<file path="config.mk">
export PLATFORM = ihp-sg13g2
export DESIGN_NAME = spatz_vrf_rd_streamer
export DESIGN_NICKNAME = d
export VERILOG_FILES = /design/src/rtl/spatz_pkg.sv /design/src/rtl/spatz_vrf_stream_fifo.sv /design/src/rtl/spatz_vrf_rd_streamer.sv
export SDC_FILE = /design/constraint.sdc
export NUM_CORES = 1
export LEC_CHECK = 0
export ABC_AREA = 0
export BUFFER_PORTS_ARGS = -buffer_cell sg13g2_buf_2
export CAP_MARGIN = 20
export CORE_MARGIN = 18
export CORE_UTILIZATION = 40
export CTS_CLUSTER_SIZE = 7
export DETAILED_ROUTE_END_ITERATION = 7
export SYNTH_ARGS = -nofsm -noshare
export SYNTH_HDL_FRONTEND = slang
export SYNTH_SLANG_ARGS = --single-unit
</file>
<file path="constraint.sdc">
create_clock -name clk_i -period 1.8 [get_ports clk_i]
set_clock_uncertainty 0.15 [all_clocks]
set_input_delay 0.54 -clock clk_i [delete_from_list [all_inputs] [get_ports clk_i]]
set_output_delay 0.54 -clock clk_i [all_outputs]
set_load 0.005 [all_outputs]
</file>
<file path="src/rtl/spatz_pkg.sv">
// Shared Spatz types: VRF address/data plus the read-streamer command, beat and state types.
package spatz_pkg;

    typedef struct packed {
        logic [4:0] vreg;
        logic [2:0] bank;
    } vreg_addr_t;

    typedef logic [31:0] vreg_data_t;

    // Command length field is sized for the widest streamer instance (LenWidth <= 16).
    localparam int unsigned VrfStreamLenW = 16;

    typedef struct packed {
        vreg_addr_t               addr;
        logic [VrfStreamLenW-1:0] len;
    } vrf_stream_cmd_t;

    typedef struct packed {
        vreg_data_t data;
        logic       last;
    } vrf_stream_beat_t;

    typedef enum logic [1:0] {
        IDLE  = 2'd0,
        ISSUE = 2'd1,
        DRAIN = 2'd2
    } vrf_stream_state_e;

endpackage

</file>
<file path="src/rtl/spatz_vrf_stream_fifo.sv">
// Small operand FIFO for the VRF read streamer; registered head, push/pop in the same cycle allowed.
module spatz_vrf_stream_fifo
    import spatz_pkg::*;
#(
    parameter int unsigned Depth = 2,
    localparam int unsigned CntW = $clog2(Depth + 1)
) (
    input  logic             clk_i,
    input  logic             rst_ni,
    input  logic             push_i,
    input  vrf_stream_beat_t beat_i,
    input  logic             pop_i,
    output vrf_stream_beat_t beat_o,
    output logic             full_o,
    output logic             empty_o,
    output logic [CntW-1:0]  count_o
);

    localparam int unsigned PtrW = (Depth > 1) ? $clog2(Depth) : 1;

    vrf_stream_beat_t  mem_q [Depth];
    logic [PtrW-1:0]   wr_ptr_q, rd_ptr_q;
    logic [CntW-1:0]   cnt_q;
    logic              push_ok, pop_ok;

    function automatic logic [PtrW-1:0] ptr_inc(input logic [PtrW-1:0] p);
        return (p == PtrW'(Depth - 1)) ? '0 : p + PtrW'(1);
    endfunction

    assign full_o  = (cnt_q == CntW'(Depth));
    assign empty_o = (cnt_q == '0);
    assign count_o = cnt_q;
    assign beat_o  = mem_q[rd_ptr_q];

    assign push_ok = push_i & ~full_o;
    assign pop_ok  = pop_i & ~empty_o;

    always_ff @(posedge clk_i or negedge rst_ni) begin
        if (!rst_ni) begin
            for (int i = 0; i < int'(Depth); i++) mem_q[i] <= '0;
            wr_ptr_q <= '0;
            rd_ptr_q <= '0;
            cnt_q    <= '0;
        end else begin
            if (push_ok) begin
                mem_q[wr_ptr_q] <= beat_i;
                wr_ptr_q        <= ptr_inc(wr_ptr_q);
            end
            if (pop_ok) rd_ptr_q <= ptr_inc(rd_ptr_q);
            if (push_ok && !pop_ok)      cnt_q <= cnt_q + CntW'(1);
            else if (!push_ok && pop_ok) cnt_q <= cnt_q - CntW'(1);
        end
    end

endmodule

</file>
<file path="src/rtl/spatz_vrf_rd_streamer.sv">
// Streams a run of VRF words from one read port to an operand consumer via a small FIFO.
// Optional stall counter output enabled by defining SPATZ_VRF_STREAMER_PERF_EN.
module spatz_vrf_rd_streamer
    import spatz_pkg::*;
#(
    parameter int unsigned FifoDepth = 2,
    parameter int unsigned LenWidth  = 8
) (
    input  logic                clk_i,
    input  logic                rst_ni,
    input  logic                cmd_valid_i,
    output logic                cmd_ready_o,
    input  vreg_addr_t          cmd_addr_i,
    input  logic [LenWidth-1:0] cmd_len_i,
    output logic                re_o,
    output vreg_addr_t          raddr_o,
    input  vreg_data_t          rdata_i,
    input  logic                rvalid_i,
    output vreg_data_t          data_o,
    output logic                data_last_o,
    output logic                data_valid_o,
    input  logic                data_ready_i,
    output logic                busy_o
`ifdef SPATZ_VRF_STREAMER_PERF_EN
    ,
    output logic [31:0]         stall_cnt_o
`endif
);

    localparam int unsigned AddrW = $bits(vreg_addr_t);
    localparam int unsigned CntW  = $clog2(FifoDepth + 1);

    vrf_stream_state_e state_q, state_d;
    vrf_stream_cmd_t   cmd_q, cmd_d;
    vrf_stream_beat_t  push_beat, head_beat;
    logic              push, cmd_acc;
    logic              fifo_full, fifo_empty;
    logic [CntW-1:0]   fifo_cnt;

    always_comb begin
        state_d     = state_q;
        cmd_d       = cmd_q;
        cmd_ready_o = 1'b0;
        re_o        = 1'b0;
        cmd_acc     = 1'b0;
        unique case (state_q)
            IDLE: begin
                cmd_ready_o = 1'b1;
                if (cmd_valid_i) begin
                    cmd_acc = 1'b1;
                    if (cmd_len_i != '0) begin
                        cmd_d.addr = cmd_addr_i;
                        cmd_d.len  = VrfStreamLenW'(cmd_len_i);
                        state_d    = ISSUE;
                    end
                end
            end
            ISSUE: begin
                // Registered occupancy only: keeps data_ready_i off the re_o path.
                re_o = ~fifo_full;
                if (re_o && rvalid_i) begin
                    cmd_d.addr = vreg_addr_t'(AddrW'(cmd_q.addr) + AddrW'(1));
                    cmd_d.len  = cmd_q.len - VrfStreamLenW'(1);
                    if (cmd_q.len == VrfStreamLenW'(1)) state_d = DRAIN;
                end
            end
            DRAIN: begin
                if (fifo_empty) state_d = IDLE;
            end
            default: state_d = IDLE;
        endcase
    end

    always_ff @(posedge clk_i or negedge rst_ni) begin
        if (!rst_ni) begin
            state_q <= IDLE;
            cmd_q   <= '0;
        end else begin
            state_q <= state_d;
            cmd_q   <= cmd_d;
        end
    end

    assign push           = re_o & rvalid_i;
    assign push_beat.data = rdata_i;
    assign push_beat.last = (cmd_q.len == VrfStreamLenW'(1));

    spatz_vrf_stream_fifo #(
        .Depth (FifoDepth)
    ) i_fifo (
        .clk_i   (clk_i),
        .rst_ni  (rst_ni),
        .push_i  (push),
        .beat_i  (push_beat),
        .pop_i   (data_ready_i),
        .beat_o  (head_beat),
        .full_o  (fifo_full),
        .empty_o (fifo_empty),
        .count_o (fifo_cnt)
    );

    assign raddr_o      = cmd_q.addr;
    assign busy_o       = (state_q != IDLE);
    assign data_valid_o = ~fifo_empty;
    assign data_o       = head_beat.data;
    assign data_last_o  = head_beat.last & ~fifo_empty;

`ifdef SPATZ_VRF_STREAMER_PERF_EN
    logic [31:0] stall_q;

    always_ff @(posedge clk_i or negedge rst_ni) begin
        if (!rst_ni)                                 stall_q <= '0;
        else if (cmd_acc)                            stall_q <= '0;
        else if (re_o && !rvalid_i && stall_q != '1) stall_q <= stall_q + 32'd1;
    end

    assign stall_cnt_o = stall_q;
`else
    logic unused_acc;
    assign unused_acc = cmd_acc;
`endif

endmodule

</file>
======== Word-level counts from Yosys, hierarchy flattened ========
Index checks and enable logic that the tools add are counted.
storage, ports and cells
  flip-flop bits (word level) ............. 96
  latch bits .............................. 0
  memory bits (writable) .................. 0
  bits in read-only memories .............. 0
  input port bits ......................... 53
  word-level logic and storage cells ...... 73
  memories kept ........................... 0
operators by class
  $add $sub $neg .......................... 6
  $mul .................................... 0
  div/mod/pow operators ................... 0
  $lt $le $gt $ge ......................... 3
  equality and inequality tests ........... 9
  shift operators ......................... 0
  mux-type cells .......................... 22
  bitwise gates (word level) .............. 8
  reduce and logical (&&, ||, !) cells .... 14
operator list
  kind                   count
  $mux 33                4
  $mux 24                3
  $bwmux 66              1
  $pmux 24 s2            1
  $demux 33 s1           1
  $eq 16x1->1 const B    1
  $sub 16x1->16 const B  1
  $mux 2                 7
  $add 8x1->8 const B    1
  $reduce_bool 8->1      1
  $ne 2x2->1 const B     3
  $pmux 2 s3             1
  $reduce_bool 2->1      3
  $reduce_and 5->1       1
  $and 1x1->1            4
  $eq 2x2->1 const B     2
  $ge 2x2->1 const B     2
  $logic_and 1x1->1      4
  $logic_not 2->1        2
  $mux 1                 4
  $ne 2x1->1 const B     2
  $not 1->2              2
  $reduce_and 4->1       1
  $add 1x1->1 const B    2
  other kinds (6)        8

======== Longest topological paths before layout ========
Gate-level depths: netlist of the first run.
  depth in word-level cells ............... 9
  mapped depth ............................ 10
  gate-level depth less buffers ........... 6

======== Modules after synthesis ========
From an unflattened synthesis of the first run, not the netlist that was laid out.
unflattened totals
  cell total of the unflattened synthesis .. 416
  area total of the unflattened synthesis .. 8710.8 µm²
modules (own cells, without submodules)
  module                 times used  cells an instance  area each (µm²)  sequential area each (µm²)
  spatz_vrf_stream_fifo  1           200                5597.4           3429.2
  spatz_vrf_rd_streamer  1           216                3113.4           1273.7

======== Worst setup path after synthesis of the first run ========
OpenSTA, ideal clock, no wires.
  path kind ............................... input to register
  from .................................... in cmd_len_i[7]
  to ...................................... reg cmd_q, in the netlist raddr_o[7]
  setup time .............................. 120 ps
  arrival ................................. 1380 ps
  required time ........................... 1530 ps
  slack ................................... 150 ps
  stages .................................. 8
  path buffers ............................ 3
  path through ............................ nor4_1 a21o_1 buf_8 o21ai_1 buf_8 buf_16 nand4_1 and4_1
on the way
  cells in the longest elaborated chain, start to end .. 3
ends and longest elaborated chain
  item                        RTL line                     text
  from (decl)                 spatz_vrf_rd_streamer.sv:14  input logic [LenWidth-1:0] cmd_len_i,
  $reduce_bool 8->1           spatz_vrf_rd_streamer.sv:51  if (cmd_len_i != '0) begin
  $ne 2x2->1 (no line)        -
  $reduce_and 4->1 (no line)  -
  to (signal assigned)        spatz_vrf_rd_streamer.sv:80  cmd_q <= cmd_d;
  to (decl)                   spatz_vrf_rd_streamer.sv:34  vrf_stream_cmd_t cmd_q, cmd_d;
Every way passes these cells.
A chain may end at the register's enable or synchronous reset.

======== Worst setup path in the final report of the first run ========
  from .................................... reg i_fifo.rd_ptr_q
  to ...................................... out data_o[7]
on the way
  cells in the longest elaborated chain, start to end .. 4
ends and longest elaborated chain
  item                                        RTL line                     text
  from (decl)                                 spatz_vrf_stream_fifo.sv:22  logic [PtrW-1:0] wr_ptr_q, rd_ptr_q;
  from (signal assigned)                      spatz_vrf_stream_fifo.sv:49  if (pop_ok) rd_ptr_q <= ptr_inc(rd_ptr_q);
  $not 1->2 (implied by the code)             spatz_vrf_stream_fifo.sv:33  assign beat_o = mem_q[rd_ptr_q];
  $mux 33 (implied by the code) (3 in a row)  spatz_vrf_stream_fifo.sv:33
  to (decl)                                   spatz_vrf_rd_streamer.sv:19  output vreg_data_t data_o,
Every way passes these cells. The select of a mux whose other input is x is not followed.

==> results of run 1 <==
## per-stage QoR
step | util, % | instances
detailed placement | 44.18 | 522
CTS | 47.67 | 539
global placement | 44.18 | 522
floorplan | - | 410
global route | 47.68 | 539
finish | 47.68 | 539
## area by class of cell
class,count,area [um2]
fillers,1228,11400
clock buffers,17,749.3
repair buffers,149,1397
multi-input cells,262,3456
flip-flops and latches,96,4705
inverters,15,83.46
## cell families (layout without fill, tap and decap cells)
group / Yosys count / after routing / share of synthesized area (%)
multiplexers: 98 / 98 / 20.17
flip-flops: 96 / 96 / 53.33
AND/OR/NAND/NOR: 96 / 96 / 11.21
AO/OA/AOI/OAI: 63 / 63 / 6.993
buffers and inverters: 52 / 181 / 7.469
XOR/XNOR: 5 / 5 / 0.8231
## power groups by stage
stage	registers, mW	logic [mW]	clock network, mW
finish	4.64	2.62	1.93
global route	4.71	2.88	2.05
CTS	4.64	2.67	1.97
detailed placement	4.67	2.63	0
global placement	4.63	2.60	0
floorplan	4.50	1.94	0
## sequential cells by signal, summed over array words and instances (netlist names)
register	cells
i_fifo.rd_ptr_q	1
i_fifo.count_o	2
cmd_q	16
i_fifo.mem_q	66
raddr_o	8
i_fifo.wr_ptr_q	1
state_q	2
## critical path: stages (launching register included)
cell and delay [ns]:
dfrbpq_2 0.24, buf_2 0.19, mux2_1 0.20, buf_2 0.08
## repair_timing
item                                   4_1_cts  5_1_grt
setup endpoints to repair                   18       21
endpoints found under the hold margin        0        0
gates cloned                                 0        0
hold buffers                                 0        0
gates resized for setup                      4        1
## worst min-delay path by stage
stage / to / cells past startpoint
final: i_fifo.mem_q[0]$_DFFE_PN0P_ / 2
after global routing: i_fifo.wr_ptr_q$_DFFE_PN0P_ / 1
after CTS: i_fifo.mem_q[0]$_DFFE_PN0P_ / 2
after detailed placement: i_fifo.mem_q[0]$_DFFE_PN0P_ / 2
after global placement: i_fifo.mem_q[0]$_DFFE_PN0P_ / 2
after floorplan: i_fifo.mem_q[0]$_DFFE_PN0P_ / 2
## cells in the final DEF (no fill, tap or decap), drive strengths merged, types with 9 or more instances in the layout
master,count
a21oi,14
buf,166
dfrbpq,96
inv,15
mux2,98
nand2,18
nand2b,9
nor2,11
nor3,9
nor4,10
o21ai,35
## layer usage
layer / track usage (%) / vias up / wire length (um)
Metal1: - / 1788 / -
Metal2: 15.29 / 1596 / 8163
Metal3: 10.82 / 31 / 7593
Metal4: 0 / 0 / 98
Metal5: 0 / - / 0
==> metrics.md, run 1 <==
| Metric | Value |
|---|---|
| Layout cell share with drive strength beyond 1 | `27.83%` |
| Placed instance area | `around 9600 um2` |
| Layout Cell Area excl Fill | `~10000 um2` |
| Drt pass-1 iters | `4` |
| End of the critical path | `data_o[7]` |
| Reg2reg end | `i_fifo.mem_q[58]$_DFFE_PN0P_` |
| Cells after Synth | `slightly above 400` |
| P_sw | `2.053 mW` |
| Area Growth Syn to Fin | `17.84%` |
| Setup TNS | `0 ns` |
| Root Driver | `buf_8` |
| R2R depth | `6` |
| DRT Wirelength | `15860 um` |
| DRC Markers | `0` |
| Ranking of synthesized cells by area | `dfrbpq_1, mux2_1, o21ai_1` |
| Period minus WS final | `1.690 ns` |
| Final setup fails | `0` |
| Internal | `7.133 mW` |
| Top post-synthesis cells by count | `mux2_1, dfrbpq_1, o21ai_1, nand2_1` |
| Port bufs | `between 90 and 100` |
| CTS Buf Count | `17` |
| CP required | `1.11 ns` |
| Syn Area/Cell | `21.51 um2` |
| Tot Pwr | `9.186 mW` |
| Yosys warns | `1` |
| GR Overflow Total | `0` |
| Slew HR | `88.28%` |
| Distinct cells, synth | `34` |
| RSZ-0062 raised after global routing | `false` |
| Gate power share | `28.5%` |
| Clk network pwr share | `21.1%` |
| Gr usage total | `6.411%` |
| Achievable Freq | `591.9 MHz` |
| Fin. Hold Viols | `0` |
| Post-DP HPWL | `12360 um` |
| Initial Util | `40.46%` |
| Top-count cell post-synth | `mux2_1` |
| Min-delay src | `i_fifo.mem_q[0]$_DFFE_PN0P_` |
| Status | `finished with violations` |
| # diodes | `0` |
| Worst r2r src | `state_q[1]$_DFFE_PN0P_` |
| Setup ws final | `0.1105 ns` |
| Sequential area share after synthesis | `53.33%` |
| Clk Latency, worst-skew pair | `0.29 ns` |
| Critical path launch point | `i_fifo.rd_ptr_q$_DFFE_PN0P_` |
| Pins over their fanout limit | `1` |
| Synth area leader | `dfrbpq_1` |
| Die width | `184.5 um` |
| # Taps | `0` |
| Vias in the first global route | `3734` |
| Clock slew at reported path FFs | `0.03 ns` |
| Startpoint Class | `flip-flop` |
| Measured slew at the worst slew-check pin | `0.2938 ns` |
| Mapped Area | `8818 um2` |
| WS Path Type | `flip-flop to primary output` |
| Max-cap violations | `0` |
| Reg2Reg Setup Slack | `between 0.3 and 0.4 ns` |
| Switch share | `roughly 22%` |
| Pre-CTS WS | `0.03473 ns` |
| Die height | `184.5 um` |
| Violated checks | `fanout limit` |
| Pin count of the biggest net entering global routing | `17` |
| Hold Path Class | `flip-flop to flip-flop` |
| Drt via density | `6.336` |
| Worst setup EP type | `primary output` |
| CTS tree | `done` |
| Antenna violations before repair | `0` |
| Global-route wire length before repair | `24760 um` |
| PD cells | `a little under 900 nW/um2` |
| Top Ports | `98` |
| Slew Limit Fails | `0` |
| Clock sink total | `96` |
| Final ANT Viol Nets | `0` |
| WHS | `0.1371 ns` |
| H-tree Lvls | `4` |
| Syn nets | `463` |
| Share of power burned in registers | `50.5%` |
| Arrival @ worst endpoint | `1.00 ns` |
| Wirelength per Cell | `29.42 um` |
| Iter 0 DRT Violations | `154` |
| Top-area cell type share of the netlist area | `53.33%` |
| Seq cells post-synth | `between 90 and 100` |
| Maximum clock path buffer count | `2` |
| Vias | `3415` |
| Final-stage net count | `594` |
| Peak VDD IR | `8.802 mV` |
| Leak | `about 790 nW` |
| GP Congestion | `0.5442` |
| FP Rows | `39` |
| Core Footprint | `21790 um2` |
| Crit Path Max Fanout | `8` |
| Synth Flop Type | `dfrbpq_1` |
| Setup Fix Bufs, Post-CTS | `0` |
| Crit share post-route | `93.86%` |
| Die area | `34030 um2` |
(Power assumes the default switching activity.)
==> run 2, diff against run 1 <==
--- a/config.mk
+++ b/config.mk
@@ -9,9 +9,10 @@
 export BUFFER_PORTS_ARGS = -buffer_cell sg13g2_buf_2
 export CAP_MARGIN = 20
 export CORE_MARGIN = 18
-export CORE_UTILIZATION = 40
+export CORE_UTILIZATION = 28
 export CTS_CLUSTER_SIZE = 7
 export DETAILED_ROUTE_END_ITERATION = 7
 export SYNTH_ARGS = -nofsm -noshare
 export SYNTH_HDL_FRONTEND = slang
+export SYNTH_HIERARCHICAL = 1
 export SYNTH_SLANG_ARGS = --single-unit
==> metrics.md, run 2 <==
| Metric | Value |
|---|---|
| Status | `finished with violations` |
| Violated checks | `fanout limit` |
| Min-delay src | `cmd_q[9]$_DFFE_PN0P_` |
| Slowest cell on crit path | `dfrbpq_2` |
| Top Ports | `98` |
| Period minus WS final | `roughly 1.7 ns` |
| Clk network pwr share | `21.3%` |
| Layout Cell Area excl Fill | `10590 um2` |
| Seq cells post-synth | `96` |
| Area Growth Syn to Fin | `21.62%` |
| PD cells | `868.6 nW/um2` |
| Top post-synthesis cells by count | `mux2_1, dfrbpq_1, nor2_1, nand2_1, o21ai_1` |
| Core Footprint | `30550 um2` |
| DRT Wirelength | `17240 um` |
| Final-stage net count | `615` |
| P_sw | `2.065 mW` |
| Switch share | `22.44%` |
| WP buf/inv | `2` |
| Peak VDD IR | `7.546 mV` |
| Mapped Area | `~8700 um2` |
| Die width | `212.4 um` |
| Port bufs | `97` |
| Max-cap violations | `0` |
| Die area | `45110 um2` |
| Reg2reg end | `i_fifo/mem_q[60]$_DFFE_PN0P_` |
| Slew HR | `87.74%` |
| Final setup fails | `0` |
| CP delay by family, top | `buffers and inverters` |
| CP max stage delay | `about 0.21 ns` |
| Synth Flop Type | `dfrbpq_1` |
| Yosys warns | `4` |
| H-tree Lvls | `4` |
| Pins over their fanout limit | `1` |
| Setup TNS | `0 ns` |
| Hold EP | `cmd_q[9]$_DFFE_PN0P_` |
| Achievable Freq | `582.8 MHz` |
| Post-DP HPWL | `13670 um` |
| Worst setup EP type | `primary output` |
| Distinct cells, synth | `34` |
| Fin. Hold Viols | `0` |
| Sequential cell area | `around 4700 um2` |
| Crit share post-route | `95.32%` |
| Ranking of synthesized cells by area | `dfrbpq_1, mux2_1, buf_8` |
| Drt pass-1 iters | `4` |
| # diodes | `0` |
| WHS | `0.1439 ns` |
| CTS Buf Count | `17` |
| Global-route wire length before repair | `26940 um` |
| Root Driver | `buf_8` |
| Internal | `7.136 mW` |
| Number of stages on the worst hold path | `2` |
| Hold Path Class | `flip-flop to flip-flop` |
| Clock slew at reported path FFs | `0.03 ns` |
| DRC Markers | `0` |
| Synth area leader | `dfrbpq_1` |
| CP cell instances | `buf_1 -> mux2_1 -> buf_2` |
| Filler cells | `1941` |
| Maximum clock path buffer count | `2` |
| CP required | `1.11 ns` |
| Syn Area/Cell | `approximately 21 um2` |
| Initial Util | `28.52%` |
| Reg2Reg Setup Slack | `~0.3 ns` |
| Top-area cell type share of the netlist area | `between 50 and 60%` |
| Clk Latency, worst-skew pair | `roughly 0.29 ns` |
| Final ANT Viol Nets | `0` |
| Clock sink total | `96` |
| # Taps | `0` |
| Cells after Synth | `416` |
| RSZ-0062 raised after global routing | `false` |
| FP Rows | `46` |
| GR Overflow Total | `0` |
| Vias | `3532` |
| Leading cell types in the layout, fill and taps excluded | `buf_2, mux2_1, dfrbpq_1` |
| Slew Limit Fails | `0` |
| Wirelength per Cell | `30.78 um` |
| Share of power burned in registers | `49.9%` |
| Commonest non-fill, non-tap cell in the layout | `buf_2` |
| Worst r2r src | `state_q[1]$_DFFE_PN0P_` |
| Top-count cell post-synth | `mux2_1` |
| Syn nets | `469` |
| Antenna violations before repair | `0` |
| Die height | `212.4 um` |
| Placed instance area | `just under 10000 um2` |
| CTS tree | `done` |
| Reg with most FFs | `i_fifo/mem_q` |
| WS Path Type | `flip-flop to primary output` |
| Pin count of the biggest net entering global routing | `17` |
| GP Congestion | `0.5221` |
| Multi-input logic area | `3553 um2` |
| Measured slew at the worst slew-check pin | `~0.3 ns` |
| Iter 0 DRT Violations | `157` |
| Arrival @ worst endpoint | `a little over 1 ns` |
| Gate power share | `between 20% and 30%` |
| Drt via density | `6.307` |
| R2R depth | `7` |
| Leak | `~1300 nW` |
| Gr usage total | `5.297%` |
| Sequential area share after synthesis | `53.99%` |
| Largest register FFs | `66` |
| Startpoint Class | `flip-flop` |
| Crit Path Max Fanout | `7` |
| Vias in the first global route | `3904` |
| Layout cell share with drive strength beyond 1 | `a little over a quarter` |
## run 2: cell count changes after synthesis, moves of 4 or more
cell,before,now
buf_2,0,4
o21ai_1,35,21
nand4_1,5,12
nand2_1,16,22
or4_1,1,5
nor2_1,11,23
buf_4,10,1
nand3_1,7,19
## run 2: worst max-delay path by stage
stage	slack (ns)	cells past startpoint	startpoint	to
after CTS	0.0006	4	i_fifo/rd_ptr_q$_DFFE_PN0P_	data_o[11]
final	0.08	3	i_fifo/rd_ptr_q$_DFFE_PN0P_	data_o[28]
after detailed placement	0.02	8	rvalid_i	i_fifo/mem_q[60]$_DFFE_PN0P_
after global placement	0.03	8	rvalid_i	i_fifo/mem_q[59]$_DFFE_PN0P_
after floorplan	0.006	7	rvalid_i	i_fifo/mem_q[0]$_DFFE_PN0P_
after global routing	0.02	3	i_fifo/rd_ptr_q$_DFFE_PN0P_	data_o[28]
## run 2: final cells by class
cell class / count / area share [%]
flip-flops and latches: 96 / 44.41
clock buffers: 17 / 7.073
inverters: 14 / 0.7193
multi-input cells: 276 / 33.53
repair buffers: 157 / 14.27
## run 2: power groups by stage
| stage | registers [mW] | clock network (mW) | logic, mW |
|---|---|---|---|
| 2_1_floorplan | 4.46 | 0 | 1.79 |
| 3_3_place_gp | 4.57 | 0 | 2.63 |
| 3_5_place_dp | 4.61 | 0 | 2.70 |
| 4_1_cts | 4.59 | 2.00 | 2.72 |
| 5_1_grt | 4.67 | 2.07 | 2.93 |
| 6_report | 4.59 | 1.96 | 2.66 |
## run 2: worst min-delay path, cell delays in order, from the launching register on
cell      delay, ns
dfrbpq_1       0.18
nand3_1        0.04
nand2_1        0.04
## run 2: kinds of logic after synthesis
kind of cell    count (synthesis)  share of synthesized area [%]
simple gates                  124                          13.66
mux                           100                          20.89
flops                          96                          53.99
compound gates                 51                          6.060
buf+inv                        44                          5.228
xor+xnor                        1                         0.1666
## run 2: metal layers
metal	wire length, um	global-route usage (%)
Metal5	0	0
Metal4	258	0
Metal3	7728	8.522
Metal2	9252	13.17
## run 2: repair_timing
action / in CTS / in global routing
setup buffers: 0 / 0
hold buffers: 0 / 0
setup endpoints to repair: 13 / 24
gates resized for setup: 2 / 1
## run 2: per-stage QoR
stage / util [%] / instances / worst slack [ns] / power [mW]
after floorplan: - / 416 / 0.006134 / 6.246
after global placement: 32.15 / 541 / 0.03261 / 7.208
after detailed placement: 32.20 / 543 / 0.01705 / 7.309
after CTS: 34.68 / 560 / 0.0006432 / 9.313
after global routing: 34.68 / 560 / 0.01980 / 9.668
final: 34.68 / 560 / 0.08419 / 9.203
